--- config.mk ---
export PLATFORM = asap7
export DESIGN_NAME = varwidth_fifo_reader
export DESIGN_NICKNAME = d
export VERILOG_FILES = /design/src/rtl/varwidth_fifo_pkg.sv /design/src/rtl/varwidth_word_unpacker.sv /design/src/rtl/varwidth_fifo_reader.sv
export SDC_FILE = /design/constraint.sdc
export NUM_CORES = 1
export LEC_CHECK = 0
export ABC_AREA = 1
export BUFFER_PORTS_ARGS = -buffer_cell BUFx2_ASAP7_75t_R
export CORE_MARGIN = 1
export CORE_UTILIZATION = 65
export CORNER = TC
export DETAILED_ROUTE_END_ITERATION = 8
export PLACE_DENSITY = 0.89
export SLEW_MARGIN = 25
export SYNTH_ARGS = -nofsm -noshare
export SYNTH_HDL_FRONTEND = slang
export SYNTH_SLANG_ARGS = --single-unit
export TNS_END_PERCENT = 50
--- constraint.sdc ---
# times in ps, capacitances in fF
create_clock -name rd_clk -period 1110 [get_ports rd_clk]
set_input_delay 0 -clock rd_clk [delete_from_list [all_inputs] [get_ports rd_clk]]
set_output_delay 0 -clock rd_clk [all_outputs]
set_load 5 [all_outputs]
--- src/rtl/varwidth_fifo_pkg.sv ---
// Shared definitions for the variable-width capture buffer: geometry defaults,
// read-engine state/phase encodings and the pre-trigger clamp helper.
package varwidth_fifo_pkg;

  localparam int ADDR_WIDTH       = 11;
  localparam int WR_DATA_WIDTH    = 10;
  localparam int WR_DATA_PER_ADDR = 3;
  localparam int WR_PAD_WIDTH     = 2;
  localparam int W = WR_DATA_WIDTH * WR_DATA_PER_ADDR + WR_PAD_WIDTH;

  typedef enum logic [2:0] {
    ST_IDLE  = 3'd0,
    ST_FETCH = 3'd1,
    ST_WAIT  = 3'd2,
    ST_EMIT  = 3'd3,
    ST_DONE  = 3'd4
  } rd_state_e;

  typedef enum logic {
    PH_CIRC = 1'b0,
    PH_MAIN = 1'b1
  } phase_e;

  typedef struct packed {
    rd_state_e state;
    phase_e    phase;
  } rd_dbg_t;

  // Pre-trigger count can never exceed the total drain length.
  function automatic logic [31:0] clamp_pre(input logic [31:0] pre, input logic [31:0] total);
    return (pre > total) ? total : pre;
  endfunction

endpackage

--- src/rtl/varwidth_word_unpacker.sv ---
// Holds one BRAM word and selects the sample in slot ws; pad MSBs are dropped
// at load time since no slot ever reaches them.
module varwidth_word_unpacker #(
  parameter int DATA_WIDTH = 10,
  parameter int PER_ADDR   = 3,
  parameter int PAD_WIDTH  = 2
) (
  input  logic                                         clk,
  input  logic                                         rst,
  input  logic                                         load,
  input  logic [DATA_WIDTH*PER_ADDR+PAD_WIDTH-1:0]     word_in,
  input  logic [4:0]                                   ws,
  output logic [DATA_WIDTH-1:0]                        sample_out
);

  localparam int PAYLOAD_W = DATA_WIDTH * PER_ADDR;
  localparam int WORD_W    = PAYLOAD_W + PAD_WIDTH;

  logic [PAYLOAD_W-1:0] payload_q, payload_d;
  logic                 unused_pad;

  assign unused_pad = ^word_in[WORD_W-1:PAYLOAD_W];

  always_comb begin
    payload_d = payload_q;
    if (load) payload_d = word_in[PAYLOAD_W-1:0];
  end

  always_ff @(posedge clk or negedge rst) begin
    if (!rst) payload_q <= '0;
    else      payload_q <= payload_d;
  end

  always_comb begin
    sample_out = '0;
    for (int k = 0; k < PER_ADDR; k++) begin
      if (ws == 5'(k)) sample_out = payload_q[k*DATA_WIDTH +: DATA_WIDTH];
    end
  end

endmodule

--- src/rtl/varwidth_fifo_reader.sv ---
// Drains the capture BRAM in time order: circular pre-trigger region from its
// oldest sample, then the linear post-trigger region, one sample per accept.
module varwidth_fifo_reader
  import varwidth_fifo_pkg::*;
#(
  parameter int addr_width       = ADDR_WIDTH,
  parameter int wr_data_width    = WR_DATA_WIDTH,
  parameter int wr_data_per_addr = WR_DATA_PER_ADDR,
  parameter int wr_pad_width     = WR_PAD_WIDTH
) (
  input  logic                                                      rd_clk,
  input  logic                                                      rst,
  input  logic                                                      cfg_start,
  input  logic [addr_width-1:0]                                     cfg_first_addr,
  input  logic [4:0]                                                cfg_first_ws,
  input  logic [addr_width-1:0]                                     cfg_max_circ_addr,
  input  logic [4:0]                                                cfg_max_circ_ws,
  input  logic [31:0]                                               cfg_pre_samples,
  input  logic [31:0]                                               cfg_total_samples,
  output logic                                                      bram_en,
  output logic [addr_width-1:0]                                     bram_addr,
  input  logic [wr_data_width*wr_data_per_addr+wr_pad_width-1:0]    bram_word,
  output logic [wr_data_width-1:0]                                  smp_data,
  output logic                                                      smp_valid,
  input  logic                                                      smp_ready,
  output logic                                                      smp_last,
  output logic                                                      busy,
  output logic                                                      done,
  output logic                                                      err_cfg
);

  localparam logic [4:0] LAST_WS = 5'(wr_data_per_addr - 1);

  // Stream handshake: a sample transfers on any rising edge where smp_valid and
  // smp_ready are both high; smp_data/smp_last never change while valid waits.
  rd_state_e              state_q, state_d;
  phase_e                 phase_q, phase_d;
  logic [addr_width-1:0]  addr_q, addr_d;
  logic [addr_width-1:0]  max_addr_q, max_addr_d;
  logic [4:0]             ws_q, ws_d;
  logic [4:0]             max_ws_q, max_ws_d;
  logic [31:0]            remaining_q, remaining_d;
  logic [31:0]            pre_rem_q, pre_rem_d;
  logic                   err_q, err_d;
  logic                   done_q, done_d;

  logic [31:0]            pre_eff;
  logic [addr_width-1:0]  next_addr;
  logic [4:0]             next_ws;
  phase_e                 next_phase;
  logic                   accept;
  rd_dbg_t                dbg_unused;

  // State/phase snapshot for hierarchical observation.
  assign dbg_unused = '{state: state_q, phase: phase_q};

  assign bram_en   = (state_q == ST_FETCH);
  assign bram_addr = bram_en ? addr_q : '0;
  assign smp_valid = (state_q == ST_EMIT);
  assign smp_last  = smp_valid && (remaining_q == 32'd1);
  assign busy      = (state_q != ST_IDLE);
  assign done      = done_q;
  assign err_cfg   = err_q;
  assign accept    = smp_valid && smp_ready;

  varwidth_word_unpacker #(
    .DATA_WIDTH (wr_data_width),
    .PER_ADDR   (wr_data_per_addr),
    .PAD_WIDTH  (wr_pad_width)
  ) u_unpacker (
    .clk        (rd_clk),
    .rst        (rst),
    .load       (state_q == ST_WAIT),
    .word_in    (bram_word),
    .ws         (ws_q),
    .sample_out (smp_data)
  );

  always_comb begin
    state_d     = state_q;
    phase_d     = phase_q;
    addr_d      = addr_q;
    ws_d        = ws_q;
    max_addr_d  = max_addr_q;
    max_ws_d    = max_ws_q;
    remaining_d = remaining_q;
    pre_rem_d   = pre_rem_q;
    err_d       = err_q;
    done_d      = (state_q == ST_DONE);
    pre_eff     = '0;
    next_addr   = addr_q;
    next_ws     = ws_q;
    next_phase  = phase_q;

    case (state_q)
      ST_IDLE: begin
        if (cfg_start) begin
          pre_eff     = clamp_pre(cfg_pre_samples, cfg_total_samples);
          err_d       = (cfg_pre_samples > cfg_total_samples);
          max_addr_d  = cfg_max_circ_addr;
          max_ws_d    = cfg_max_circ_ws;
          remaining_d = cfg_total_samples;
          pre_rem_d   = pre_eff;
          if (pre_eff == 32'd0) begin
            addr_d  = cfg_max_circ_addr + addr_width'(1);
            ws_d    = '0;
            phase_d = PH_MAIN;
          end else begin
            addr_d  = cfg_first_addr;
            ws_d    = cfg_first_ws;
            phase_d = PH_CIRC;
          end
          state_d = (cfg_total_samples == 32'd0) ? ST_DONE : ST_FETCH;
        end
      end
      ST_FETCH: state_d = ST_WAIT;
      ST_WAIT:  state_d = ST_EMIT;
      ST_EMIT: begin
        if (accept) begin
          remaining_d = remaining_q - 32'd1;
          if (phase_q == PH_CIRC) begin
            pre_rem_d = pre_rem_q - 32'd1;
            if (pre_rem_q == 32'd1) begin
              next_addr  = max_addr_q + addr_width'(1);
              next_ws    = '0;
              next_phase = PH_MAIN;
            end else if (addr_q == max_addr_q && ws_q == max_ws_q) begin
              next_addr = '0;
              next_ws   = '0;
            end else if (ws_q == LAST_WS) begin
              next_addr = addr_q + addr_width'(1);
              next_ws   = '0;
            end else begin
              next_ws = ws_q + 5'd1;
            end
          end else begin
            if (ws_q == LAST_WS) begin
              next_addr = addr_q + addr_width'(1);
              next_ws   = '0;
            end else begin
              next_ws = ws_q + 5'd1;
            end
          end
          addr_d  = next_addr;
          ws_d    = next_ws;
          phase_d = next_phase;
          // A new word (or a region switch) needs a fresh BRAM read.
          if (remaining_q == 32'd1)
            state_d = ST_DONE;
          else if (next_addr != addr_q || next_phase != phase_q)
            state_d = ST_FETCH;
        end
      end
      ST_DONE: state_d = ST_IDLE;
      default: state_d = ST_IDLE;
    endcase
  end

  always_ff @(posedge rd_clk or negedge rst) begin
    if (!rst) begin
      state_q     <= ST_IDLE;
      phase_q     <= PH_CIRC;
      addr_q      <= '0;
      ws_q        <= '0;
      max_addr_q  <= '0;
      max_ws_q    <= '0;
      remaining_q <= '0;
      pre_rem_q   <= '0;
      err_q       <= 1'b0;
      done_q      <= 1'b0;
    end else begin
      state_q     <= state_d;
      phase_q     <= phase_d;
      addr_q      <= addr_d;
      ws_q        <= ws_d;
      max_addr_q  <= max_addr_d;
      max_ws_q    <= max_ws_d;
      remaining_q <= remaining_d;
      pre_rem_q   <= pre_rem_d;
      err_q       <= err_d;
      done_q      <= done_d;
    end
  end

endmodule
# ---- Yosys cells after proc, flatten, opt, wreduce, memory -nomap -nowiden
# Cells that the tools add are included.
dict set report classes {
  n_eq_ne 16
  reduce_logical 14
  n_lt_le_gt_ge 1
  n_addsub 6
  mux 44
}
# op n
set op_table {}
lappend op_table {{$mux 32} 6}
lappend op_table {{$pmux 32 s2} 2}
lappend op_table {{$mux 11} 10}
lappend op_table {{$eq 32x1->1 const B} 2}
lappend op_table {{$logic_not 32->1} 2}
lappend op_table {{$sub 32x1->32 const B} 2}
lappend op_table {{$mux 5} 7}
lappend op_table {{$add 11x1->11 const B} 3}
lappend op_table {{$gt 32x32->1} 1}
lappend op_table {{$mux 10} 3}
lappend op_table {{$pmux 11 s2} 1}
lappend op_table {{$mux 3} 5}
lappend op_table {{$pmux 3 s4} 1}
lappend op_table {{$eq 11x11->1} 1}
lappend op_table {{$ne 11x11->1} 1}
lappend op_table {{$pmux 5 s2} 1}
lappend op_table {{$mux 1} 7}
lappend op_table {{$eq 3x2->1 const B} 2}
lappend op_table {{$reduce_and 3->1} 2}
lappend op_table {{$add 5x1->5 const B} 1}
lappend op_table {{$eq 5x1->1 const B} 1}
lappend op_table {{$eq 5x2->1 const B} 1}
lappend op_table {{$eq 5x5->1} 1}
lappend op_table {{$logic_not 5->1} 1}
lappend op_table {{other kinds (14)} 17}
dict set report totals {
  ff_bits 132
  output_inout_bits 27
}

# ---- Longest topological paths before layout
# Gate-level depths: netlist of run 1.
dict set report logic_depth {
  word_depth 13
  ltp_mapped 21
  depth_no_buf 19
}

# ---- By module
# Synthesis of run 1 repeated with hierarchy kept, for this count alone.
dict set report hier_totals {
  hier_cells 1555
  hier_area_um2 185.939
}
# module instances area_per_inst_um2 cells_each
set by_module_without_submodules {}
lappend by_module_without_submodules {varwidth_fifo_reader 1 159.505 1376}
lappend by_module_without_submodules {varwidth_word_unpacker 1 26.434 179}

# ---- Least setup slack after synthesis of run 1
# OpenSTA, ideal clock, no wires.
dict set report synth_timing {
  path_type {register to register}
  startpoint {register pre_rem_q[16]}
  endpoint {register state_q[2]}
  slack_ps 671.1
  arrival_ps 420.2
  path_stages_with_launch 17
  setup_ps 18.8
  synth_period_minus_slack_ps 438.9
  cell_sequence {DFFASRHQNx1 AND4x1 AND2x2 NAND2x1 NOR3x1 NAND2x1 INVx1 NAND2x1 OAI21x1 NOR2x1 NOR2x1 NAND2x1 NOR2x1 NAND3x1 NOR2x1 AOI21x1 AND2x2}
}
dict set report synth_via {
  elab_chain_len 9
}
# item line_no
set synth_lines {}
lappend synth_lines {{from (decl)} varwidth_fifo_reader.sv:43} ;# logic [31:0] pre_rem_q, pre_rem_d;
lappend synth_lines {{from (signal assigned)} varwidth_fifo_reader.sv:179} ;# pre_rem_q <= pre_rem_d;
lappend synth_lines {{$eq 32x1->1 (*)} varwidth_fifo_reader.sv:123} ;# if (pre_rem_q == 32'd1) begin
lappend synth_lines {{$mux 11 / $mux 1 (equally long branches)} varwidth_fifo_reader.sv:123}
lappend synth_lines {{$mux 11 / $mux 1 (equally long branches)} varwidth_fifo_reader.sv:121} ;# if (phase_q == PH_CIRC) begin
lappend synth_lines {{$mux 11 / $mux 1 (equally long branches)} varwidth_fifo_reader.sv:119} ;# if (accept) begin
lappend synth_lines {{$mux 11 / $mux 1 (equally long branches)} varwidth_fifo_reader.sv:95} ;# case (state_q)
lappend synth_lines {{$ne 11x11->1 / $ne 1x1->1 (equally long branches)} varwidth_fifo_reader.sv:150} ;# else if (next_addr != addr_q || next_phase != phase_q)
lappend synth_lines {{$logic_or 1x1->1 (*)} varwidth_fifo_reader.sv:150}
lappend synth_lines {{$ne 3x1->1 (no source line) (*)} n/a}
lappend synth_lines {{$reduce_and 3->1 (no source line) (*)} n/a}
lappend synth_lines {{to (signal assigned)} varwidth_fifo_reader.sv:172} ;# state_q <= state_d;
lappend synth_lines {{to (decl)} varwidth_fifo_reader.sv:36} ;# rd_state_e state_q, state_d;
# Mark *: on every way between the ends. The rest lies on a longest branch, timed or not. The select of a mux whose other input is x is not followed.
# A chain may end at the register's enable or synchronous reset.

# ---- Final worst setup path of run 1
dict set report layout_timing {
  startpoint {register state_q[1]}
  endpoint {register pre_rem_q[14]}
}
dict set report layout_via {
  elab_chain_len 4
}
# item line_no
set layout_lines {}
lappend layout_lines {{$eq 3x2->1} {varwidth_fifo_reader.sv:59, varwidth_fifo_reader.sv:95}}
lappend layout_lines {{$logic_and 1x1->1} varwidth_fifo_reader.sv:64} ;# assign accept = smp_valid && smp_ready;
lappend layout_lines {{$ne 2x1->1 (no source line)} n/a}
lappend layout_lines {{$reduce_and 4->1 (no source line)} n/a}
# Several ways; a longest one is shown, not always the timed one.

==> results of run 1 <==
where the power goes:
group / total [mW] / switching, mW / internal, mW
Combinational: 0.723 / 0.385 / 0.339
Clock: 0.152 / 0.0701 / 0.0823
Sequential: 0.344 / 0.103 / 0.242
worst min-delay path, delay by kind of cell:
family	cells	cell delay [ps]
buf+inv	2	38
simple gates	2	27
compound gates	2	37
cell usage after synthesis, types with 41 or more instances:
cell	count	area, um^2
OA21x2_ASAP7_75t_R	52	5.307
NOR2x1_ASAP7_75t_R	126	11.02
DFFASRHQNx1_ASAP7_75t_R	132	50.04
INVx1_ASAP7_75t_R	197	8.617
AO21x1_ASAP7_75t_R	136	11.90
XOR2x2_ASAP7_75t_R	61	9.783
OAI21x1_ASAP7_75t_R	97	11.31
AND3x1_ASAP7_75t_R	77	6.736
AOI21x1_ASAP7_75t_R	63	7.348
NAND2x1_ASAP7_75t_R	241	21.08
AND2x2_ASAP7_75t_R	41	3.587
BUFx2_ASAP7_75t_R	53	3.864
kinds of logic after synthesis:
| family | share of synthesized area [%] |
|---|---|
| xor gates and xnor gates | 7.997 |
| other | 0.02389 |
| adders and majority gates | 0.2151 |
| DFF | 27.34 |
| buffers and inverters | 8.045 |
| AOI/OAI and AO/OA | 24.55 |
| and+or+nand+nor | 31.84 |
registers in the layout, indices dropped and copies added (netlist names):
| name | flops |
|---|---|
| remaining_q | 32 |
| phase_q | 1 |
| u_unpacker.payload_q | 30 |
| max_ws_q | 5 |
| addr_q | 11 |
| ws_q | 5 |
| state_q | 3 |
| done | 1 |
| err_cfg | 1 |
| pre_rem_q | 32 |
| max_addr_q | 11 |
cells in the final DEF (no fill, tap or decap), types with 9 or more instances in the layout:
cell type / count
AOI22x1_ASAP7_75t_R: 19
XNOR2x2_ASAP7_75t_R: 27
XOR2x2_ASAP7_75t_R: 61
NAND2x1_ASAP7_75t_R: 241
AO21x1_ASAP7_75t_R: 136
NOR2x2_ASAP7_75t_R: 9
AND3x1_ASAP7_75t_R: 77
NAND3x1_ASAP7_75t_R: 28
NAND2x2_ASAP7_75t_R: 12
AND2x2_ASAP7_75t_R: 41
AND5x1_ASAP7_75t_R: 11
BUFx10_ASAP7_75t_R: 18
INVx1_ASAP7_75t_R: 195
TIEHIx1_ASAP7_75t_R: 132
NOR3x1_ASAP7_75t_R: 12
DFFASRHQNx1_ASAP7_75t_R: 132
OAI21x1_ASAP7_75t_R: 97
OA21x2_ASAP7_75t_R: 52
OAI22x1_ASAP7_75t_R: 13
BUFx2_ASAP7_75t_R: 510
NOR2x1_ASAP7_75t_R: 126
AO221x1_ASAP7_75t_R: 15
AOI21x1_ASAP7_75t_R: 63
AND4x1_ASAP7_75t_R: 28
per-layer routing:
layer	global-route usage, %	vias to the layer above	wire length (um)
M7	0.1629	-	0
M4	5.706	339	933
M3	45.19	2076	3079
M5	6.714	8	314
M2	38.68	9023	1453
M1	-	6061	-
M6	0.03573	0	5
area by class of cell:
cell class / count / share of cell area, %
Timing Repair Buffer: 525 / 17.09
Clock inverter: 11 / 0.5669
Inverter: 201 / 3.836
Multi-Input combinational cell: 1108 / 51.08
Tap cell: 122 / 1.537
Clock buffer: 21 / 1.782
Tie cell: 132 / 2.494
Sequential cell: 132 / 21.62
final timing paths:
| kind | depth (start not counted) | endpoint | slack, ps | startpoint |
|---|---|---|---|---|
| hold / removal | 6 | pre_rem_q[0] | 0.3 | cfg_total_samples[0] |
| max in group asynchronous | 6 | addr_q[9] | 1032 | rst |
| min in group asynchronous | 6 | remaining_q[19] | 2 | rst |
| hold reg to reg | 1 | pre_rem_q[5] | 59 | pre_rem_q[5] |
| setup / recovery | 13 | pre_rem_q[14] | 329 | state_q[1] |
| setup reg to reg | 13 | pre_rem_q[14] | 329 | state_q[1] |
==> flow_summary.json, run 1 <==
{
  "clock_sinks": 132,
  "placeable_area_um2": 275.7,
  "clockBufferDepth": 2,
  "crit_buf_inv": 7,
  "grt_pass1_wl_mm": 8.696,
  "routedWlPerCell_um": 2.569,
  "routed_via_density": 7.774,
  "worst_ep_arrival_time_ps": 849,
  "netlist_area_um2": 183.1,
  "firstDrtPassIters": 4,
  "hold_viol_final": 0,
  "instances_no_fill": 2252,
  "timing.critical_path.mode_cell": "INVx1_ASAP7_75t_R",
  "place.detailed.instances": 1860,
  "grt_pass1_vias": 16270,
  "grt_overflow": 0,
  "utilization_pct": 83.96,
  "cts_post_setup_buffers_inserted": 0,
  "synth.lib_cells_used.distinct": 38,
  "start_kind": "flop",
  "finish.net_count": 2249,
  "max_cap_violations": 0,
  "layout-drive-gt1-share_pct": 36.62,
  "netlist_instances": 1509,
  "post-dp-hpwl_mm": 3.265,
  "die-width_um": 18.78,
  "largest_voltage_drop_on_the_vdd_net_v": 0.002244,
  "power_leakage_nw": 165.2,
  "grt_start_max_net_pins": 85,
  "synth.yosys.seq_area_share_pct": 27.34,
  "final_max_slew_viol_count": 0,
  "final-seq-area_um2": 50.04,
  "crit_chain": "INVx1, NOR2x1, AND2x2, INVx1, AND2x2, BUFx12, AO21x1, BUFx6f, BUFx6f, INVx1, BUFx3, OA21x2, AO22x1",
  "yosysWarningCount": 1,
  "detail_route.drc_violations": 0,
  "clkTransAtPathRegs_ps": 17,
  "drt_wl_total_mm": 5.786,
  "floorplan.die_area_um2": 352.7,
  "route.vias.total": 17510,
  "cp_slowest_stage_delay_ps": 113,
  "drt_first_iter_violations": 566,
  "finalSetupViolations": 0,
  "cts_made_buffers": 17,
  "h-tree-depth": 4,
  "aggregate_global_route_resource_usage_pct": 19.86,
  "setup_tns_ps": 0,
  "placement.cell_area_um2": 199.1,
  "portBuffers": 156,
  "std_cell_rows": 61,
  "cts-hold-fix-buffers": 355,
  "place.gp.congestion": 0.5795,
  "drtAntennaViolNets": 0,
  "path_max_fanout": 34,
  "multiInputGateArea_um2": 118.2,
  "post-layout-total-power_mw": 1.220,
  "async_reset_ff_share_pct": 100.0,
  "timing.critical_path.required_ps": 1179,
  "cellPowerDensity_mw_per_mm2": 5270,
  "io-pin-count": 159,
  "ys_dominant_reg_cell": "DFFASRHQNx1_ASAP7_75t_R",
  "hold_class": "in -> reg",
  "clk_root_buffer_cell": "BUFx4_ASAP7_75t_R",
  "post_synth.cell_area_avg_um2": 0.1213,
  "setup_ws_ps": 329.2,
  "synth-seq-cells": 132,
  "cp_delay_by_family_top": "buffers and inverters",
  "run_status": "finished, final reports clean",
  "die-height_um": 18.78,
  "holdWs_ps": 0.2929,
  "tritoncts": "built",
  "n_antenna_cell": 0,
  "post-route-cell-area_um2": 231.5,
  "worst_tran_pin_value_ps": 247.3,
  "fmaxAchievable_mhz": 1281,
  "num-fill-cells": 940,
  "timing.setup.critical_path_class": "reg -> reg",
  "source_to_sink_clock_delay_at_the_later_pin_of_the_worst_skew_pair_ps": 89,
  "max_slew_headroom_pct": 22.73,
  "start_util_pct": 66.39,
  "syn2layout_area_growth_pct": 26.46,
  "preCtsSetupSlack_ps": 362.5,
  "timing.critical_path.slowest_stage_cell": "DFFASRHQNx1_ASAP7_75t_R",
  "period_share_pct": 70.35,
  "crit_path_end_kind": "flop",
  "rsz0062_at_grt": "false",
  "final_period_minus_worst_setup_slack_ps": 780.8,
  "worst_clock_skew_ps": 7.766
}
Note: power is estimated with default switching activity, not from simulation.
==> inputs of run 2 (changes only) <==
- ABC_AREA: 1 -> 0
- CORE_UTILIZATION: 65 -> 54
- PLACE_DENSITY: 0.89 -> 0.8
- clock period: 1110 -> 670 ps (I/O delays scaled with it)
==> run 2 against run 1 <==
Against the previous run: sequential power is 59% higher; total power increased by 45%; first-iteration DRC count down 15%; utilization decreased by 10 points; cell count fell by 14%; critical endpoint is now state_q[0]; highest routed layer unchanged.
==> flow_summary.json, run 2 <==
{
  "crit_path_end_kind": "flop",
  "wl_m2_mm": 1.273,
  "die-width_um": 18.71,
  "cp_slowest_stage_delay_ps": 77,
  "worst_ep_arrival_time_ps": 651,
  "yosysWarningCount": 1,
  "finalSetupViolations": 0,
  "timing.critical_path.mode_cell": "AND5x1_ASAP7_75t_R",
  "cts_post_setup_buffers_inserted": 0,
  "routed_via_density": 7.611,
  "post_synth.cell_area_avg_um2": 0.1288,
  "io-pin-count": 159,
  "setup_slack_of_the_worst_register_to_register_path_ps": 97,
  "portBuffers": 156,
  "m3_wirelength_from_detailed_routing_mm": 2.256,
  "synth.lib_cells_used.distinct": 43,
  "period_share_pct": 85.57,
  "worst_hold_path.endpoint": "u_unpacker.payload_q[12]",
  "rsz0062_at_grt": "false",
  "netlist_area_um2": 150.8,
  "post-dp-hpwl_mm": 2.679,
  "hold_class": "in -> reg",
  "synth-seq-cells": 132,
  "place.gp.congestion": 0.6435,
  "cp_delay_by_family_top": "compound AO/OA/AOI/OAI gates",
  "setup_tns_ps": 0,
  "num-fill-cells": 1287,
  "power_leakage_nw": 148.8,
  "synth_commonest_cells": "191 x AO21x1_ASAP7_75t_R, 132 x DFFASRHQNx1_ASAP7_75t_R, 94 x INVx1_ASAP7_75t_R",
  "h-tree-depth": 4,
  "die-height_um": 18.71,
  "netlist_instances": 1171,
  "firstDrtPassIters": 6,
  "crit_chain": "AND5x1, AND5x1, AND4x1, AO32x1, INVx1, AOI21x1, XNOR2x2, AND5x1, OA211x2, AO21x1, OA33x2, BUFx2",
  "drt_wl_total_mm": 4.355,
  "holdCritStartpoint": "bram_word[12]",
  "grt_pass1_wl_mm": 6.410,
  "placement.cell_area_um2": 166.8,
  "largest_voltage_drop_on_the_vdd_net_v": 0.005356,
  "fmaxAchievable_mhz": 1744,
  "clock_sinks": 132,
  "path_max_fanout": 13,
  "route.vias.total": 14790,
  "ys_dominant_reg_cell": "DFFASRHQNx1_ASAP7_75t_R",
  "timing.setup.critical_path_class": "reg -> reg",
  "grt_overflow": 0,
  "worstReg2RegEnd": "state_q[0]",
  "crit_buf_inv": 2,
  "floorplan.die_area_um2": 350.2,
  "post-route-cell-area_um2": 202.5,
  "clk_root_buffer_cell": "BUFx4_ASAP7_75t_R",
  "post-layout-total-power_mw": 1.765,
  "synth_area_leaders": "DFFASRHQNx1_ASAP7_75t_R 33%, AO21x1_ASAP7_75t_R 11%, XNOR2x2_ASAP7_75t_R 4.8%",
  "routedWlPerCell_um": 2.241,
  "n_antenna_cell": 0,
  "layout.cells.most_common": "BUFx2_ASAP7_75t_R",
  "synth_largest_type_area_fraction_pct": 33.17,
  "worst_clock_skew_ps": 6.267,
  "final_period_minus_worst_setup_slack_ps": 573.3,
  "cts_made_buffers": 17,
  "timing.critical_path.slowest_stage_cell": "DFFASRHQNx1_ASAP7_75t_R",
  "detail_route.drc_violations": 0,
  "m4WireLength_um": 594,
  "placeable_area_um2": 274.8,
  "drt_first_iter_violations": 482,
  "hold_viol_final": 0,
  "holdPathStages": 6,
  "source_to_sink_clock_delay_at_the_later_pin_of_the_worst_skew_pair_ps": 87,
  "start_kind": "flop",
  "regToRegStartpoint": "pre_rem_q[22]",
  "top_regs": "pre_rem_q x32, remaining_q x32, u_unpacker.payload_q x30",
  "layout_common_cells": "547 x BUFx2_ASAP7_75t_R, 191 x AO21x1_ASAP7_75t_R, 132 x DFFASRHQNx1_ASAP7_75t_R, 132 x TIEHIx1_ASAP7_75t_R, 93 x INVx1_ASAP7_75t_R",
  "run_status": "finished, final reports clean",
  "synthMostInstantiatedCell": "AO21x1_ASAP7_75t_R",
  "grt_pass1_vias": 13060,
  "clkTransAtPathRegs_ps": 17,
  "syn2layout_area_growth_pct": 34.22,
  "aggregate_global_route_resource_usage_pct": 14.20,
  "timing.critical_path.required_ps": 747,
  "std_cell_rows": 61,
  "tritoncts": "built",
  "cts-hold-fix-buffers": 311,
  "layout-drive-gt1-share_pct": 44.15,
  "reg2reg_depth": 12,
  "utilization_pct": 73.67,
  "async_reset_ff_share_pct": 100.0,
  "grt_start_max_net_pins": 123,
  "finish.net_count": 1940,
  "worst_tran_pin_value_ps": 213.0,
  "synth.yosys.seq_area_share_pct": 33.17,
  "drtAntennaViolNets": 0,
  "final_max_slew_viol_count": 0,
  "max_cap_violations": 0,
  "max_slew_headroom_pct": 33.43,
  "start_util_pct": 54.89,
  "clockBufferDepth": 2,
  "crit_start": "pre_rem_q[22]",
  "cellPowerDensity_mw_per_mm2": 8719,
  "post_synth_top_area_cell": "DFFASRHQNx1_ASAP7_75t_R"
}
[run 2: cell count changes after synthesis, moves of 44 or more]
cell / delta
INVx1_ASAP7_75t_R: -103
NOR2x1_ASAP7_75t_R: -44
NAND2x1_ASAP7_75t_R: -211
OAI21x1_ASAP7_75t_R: -66
XOR2x2_ASAP7_75t_R: -53
AO21x1_ASAP7_75t_R: +55
[run 2: per-layer routing]
metal | track usage [%] | vias to the layer above | part of all wire, %
M7 | 0.1466 | - | 0
M6 | 0.01786 | 0 | 0.069
M5 | 4.567 | 4 | 5.2
M4 | 3.183 | 239 | 14
M3 | 30.58 | 1434 | 52
M2 | 30.83 | 7752 | 29
M1 | - | 5359 | -
[run 2: cells by family (layout without fill, tap and decap cells)]
kind of cell / Yosys count / after routing / synth area share (%)
adders and majority gates: 4 / 4 / 0.3480
and+or+nand+nor: 365 / 365 / 22.38
AOI/OAI and AO/OA: 445 / 445 / 31.71
buffers and inverters: 169 / 688 / 6.495
other: 1 / 132 / 0.02900
xor gates and xnor gates: 55 / 55 / 5.867
DFF: 132 / 132 / 33.17
[run 2: worst max-delay path by stage]
| stage | end | slack (ps) | cells past startpoint |
|---|---|---|---|
| 3_5_place_dp | state_q[0] | 131 | 11 |
| 4_1_cts | state_q[0] | 107 | 12 |
| 3_3_place_gp | state_q[0] | 136 | 11 |
| 5_1_grt | state_q[0] | 87 | 12 |
| 2_1_floorplan | remaining_q[29] | 211 | 11 |
| 6_report | state_q[0] | 97 | 12 |
[run 2: worst register-to-register path: stages, from the launching register on]
cell and delay [ps]:
DFFASRHQNx1_ASAP7_75t_R 77, AND5x1_ASAP7_75t_R 56, AND5x1_ASAP7_75t_R 47, AND4x1_ASAP7_75t_R 41, AO32x1_ASAP7_75t_R 74, INVx1_ASAP7_75t_R 58, AOI21x1_ASAP7_75t_R 28, XNOR2x2_ASAP7_75t_R 39
AND5x1_ASAP7_75t_R 22, OA211x2_ASAP7_75t_R 35, AO21x1_ASAP7_75t_R 30, OA33x2_ASAP7_75t_R 39, BUFx2_ASAP7_75t_R 20
[run 2: cell type report]
type / count / area, um^2 / share of cell area [%]
multi-input combinational: 869 / 90.96 / 44.93
sequential: 132 / 50.04 / 24.72
timing repair buffer: 562 / 42.24 / 20.86
tie: 132 / 5.774 / 2.852
inverter: 94 / 4.126 / 2.038
clock buffer: 21 / 4.053 / 2.002
tap: 122 / 3.558 / 1.757
clock inverter: 11 / 1.706 / 0.8426
[run 2: report_power, final]
group | internal, mW | switching [mW]
logic | 0.495 | 0.478
registers | 0.392 | 0.156
clock network | 0.134 | 0.109
total | 1.02 | 0.744
[run 2: through the flow]
step	cells	worst slack, ps	hold slack [ps]
after detailed placement	1515	131.3	24.85
after global routing	1943	87.02	0.1643
final	1943	96.66	2.598
after global placement	1515	136.3	24.69
after floorplan	1302	210.6	-21.16
after CTS	1858	106.7	-21.91
==> inputs of run 3 (changes only) <==
- ABC_AREA: 0 -> 1
- CORE_MARGIN: 1 -> not set
- CORE_UTILIZATION: 54 -> 55
==> run 3 against run 2 <==
Against the previous run: clock skew up 0.057 ps; utilization is 3.0 points lower; die area grew 17%; maximum frequency increased by 3.6%; largest cell class unchanged; sequential share of layout area shrank 3.2 points; flip-flop and latch count did not move; sequential power rose by 3%; cell area is 15% higher; largest power group unchanged.
==> flow_summary.json, run 3 (same netlist as run 1, synthesis figures left out) <==
{
  "run_status": "finished, final reports clean",
  "switchingPower_mw": 0.8818,
  "start_kind": "flop",
  "path_max_fanout": 52,
  "source_to_sink_clock_delay_at_the_later_pin_of_the_worst_skew_pair_ps": 87,
  "m3_wirelength_from_detailed_routing_mm": 2.694,
  "crit_start": "state_q[1]",
  "clk_root_buffer_cell": "BUFx4_ASAP7_75t_R",
  "worst_clock_skew_ps": 6.324,
  "aggregate_global_route_resource_usage_pct": 15.08,
  "rsz0062_at_grt": "false",
  "hold_class": "in -> reg",
  "route.vias.total": 16530,
  "period_share_pct": 82.60,
  "finish.net_count": 2266,
  "place.gp.congestion": 0.6074,
  "power_leakage_nw": 164.3,
  "m4WireLength_um": 693,
  "floorplan.die_area_um2": 409.8,
  "timing.setup.critical_path_class": "reg -> reg",
  "grt_overflow": 0,
  "instances_no_fill": 2281,
  "h-tree-depth": 4,
  "die-width_um": 20.24,
  "portBuffers": 156,
  "regToRegStartpoint": "state_q[1]",
  "die-height_um": 20.24,
  "max_slew_headroom_pct": 30.49,
  "largest_voltage_drop_on_the_vdd_net_v": 0.003498,
  "start_util_pct": 55.60,
  "max_cap_violations": 0,
  "p_sw_share_pct": 45.21,
  "num-fill-cells": 1451,
  "setup_tns_ps": 0,
  "p_comb_share_pct": 58.8,
  "clockBufferDepth": 2,
  "drt_first_iter_violations": 369,
  "grt_pass1_vias": 15560,
  "cts_post_setup_buffers_inserted": 0,
  "drtAntennaViolNets": 0,
  "top_regs": "pre_rem_q x32, remaining_q x32, u_unpacker.payload_q x30",
  "tritoncts": "built",
  "setup_ws_ps": 116.6,
  "final_max_slew_viol_count": 0,
  "clkTransAtPathRegs_ps": 16,
  "cts_made_buffers": 17,
  "firstDrtPassIters": 4,
  "drt_wl_total_mm": 5.098,
  "placeable_area_um2": 329.2,
  "clock_sinks": 132,
  "finalSetupViolations": 0,
  "wl_m2_mm": 1.552,
  "n_antenna_cell": 0,
  "holdCritStartpoint": "cfg_pre_samples[2]",
  "timing.critical_path.required_ps": 733,
  "layout_common_cells": "530 x BUFx2_ASAP7_75t_R, 241 x NAND2x1_ASAP7_75t_R, 195 x INVx1_ASAP7_75t_R",
  "place.detailed.instances": 1874,
  "final_period_minus_worst_setup_slack_ps": 553.4,
  "hold_viol_final": 0,
  "layout-drive-gt1-share_pct": 37.12,
  "layout.cells.most_common": "BUFx2_ASAP7_75t_R",
  "p_clk_share_pct": 12.3,
  "routed_via_density": 7.248,
  "p_int_mw": 1.069,
  "grt_start_max_net_pins": 90,
  "seq_power_share_pct": 28.8,
  "syn2layout_area_growth_pct": 27.11,
  "detail_route.drc_violations": 0,
  "post-dp-hpwl_mm": 3.297,
  "holdPathStages": 7,
  "cts-hold-fix-buffers": 369,
  "cellPowerDensity_mw_per_mm2": 8383,
  "routedWlPerCell_um": 2.235,
  "worst_tran_pin_value_ps": 222.4,
  "worst_ep_arrival_time_ps": 616,
  "io-pin-count": 159,
  "preCtsSetupSlack_ps": 131.2,
  "crit_path_end_kind": "flop",
  "std_cell_rows": 67,
  "reg2reg_depth": 9,
  "fmaxAchievable_mhz": 1807,
  "grt_pass1_wl_mm": 7.904
}
==> run 3: power by group through the flow <==
stage	Sequential, mW	Combinational (mW)	Clock (mW)
final	0.562	1.15	0.240
after global routing	0.570	1.19	0.248
after CTS	0.556	1.12	0.240
after detailed placement	0.560	1.00	0
after global placement	0.557	0.987	0
after floorplan	0.519	0.918	0
==> run 3: layer usage <==
metal / track usage [%] / vias up / part of all wire, %
M7: 0 / - / 0
M6: 0 / 0 / 0.020
M5: 3.668 / 4 / 3.0
M4: 3.897 / 155 / 14
M3: 33.58 / 1410 / 53
M2: 31.70 / 8867 / 30
M1: - / 6096 / -
==> run 3: metrics by stage <==
| step | utilization [%] | hold WS [ps] | cell area, um^2 | power, mW |
|---|---|---|---|---|
| after floorplan | - | -21.16 | 188.8 | 1.437 |
| after global placement | 60.57 | 24.81 | 199.4 | 1.544 |
| after detailed placement | 60.57 | 25.19 | 199.4 | 1.561 |
| after CTS | 70.55 | 0.2168 | 232.2 | 1.913 |
| after global routing | 70.68 | -0.9016 | 232.7 | 2.006 |
| final | 70.68 | 1.729 | 232.7 | 1.951 |
==> run 3: critical path: stages, from the launching register on <==
cell,delay (ps)
DFFASRHQNx1_ASAP7_75t_R,111
INVx1_ASAP7_75t_R,41
NOR2x1_ASAP7_75t_R,63
AND2x2_ASAP7_75t_R,71
INVx1_ASAP7_75t_R,23
AND2x2_ASAP7_75t_R,29
BUFx3_ASAP7_75t_R,53
AO21x1_ASAP7_75t_R,50
AO21x1_ASAP7_75t_R,27
OAI21x1_ASAP7_75t_R,9
==> run 3: final timing paths <==
check / endpoint / slack (ps)
worst max-delay path: remaining_q[17] / 117
worst min-delay path: pre_rem_q[2] / 2
worst max register to register: remaining_q[17] / 117
worst min register to register: pre_rem_q[3] / 59
max in group asynchronous: remaining_q[18] / 596
min in group asynchronous: addr_q[7] / 10
==> run 3: final cells by class <==
cell class / count / area (um^2) / share of cell area (%)
Inverter: 201 / 8.879 / 3.816
Tie cell: 132 / 5.774 / 2.481
Tap cell: 134 / 3.907 / 1.679
Multi-Input combinational cell: 1108 / 118.2 / 50.82
Timing Repair Buffer: 542 / 39.98 / 17.18
Sequential cell: 132 / 50.04 / 21.51
Clock buffer: 19 / 3.645 / 1.567
Clock inverter: 13 / 2.216 / 0.9524
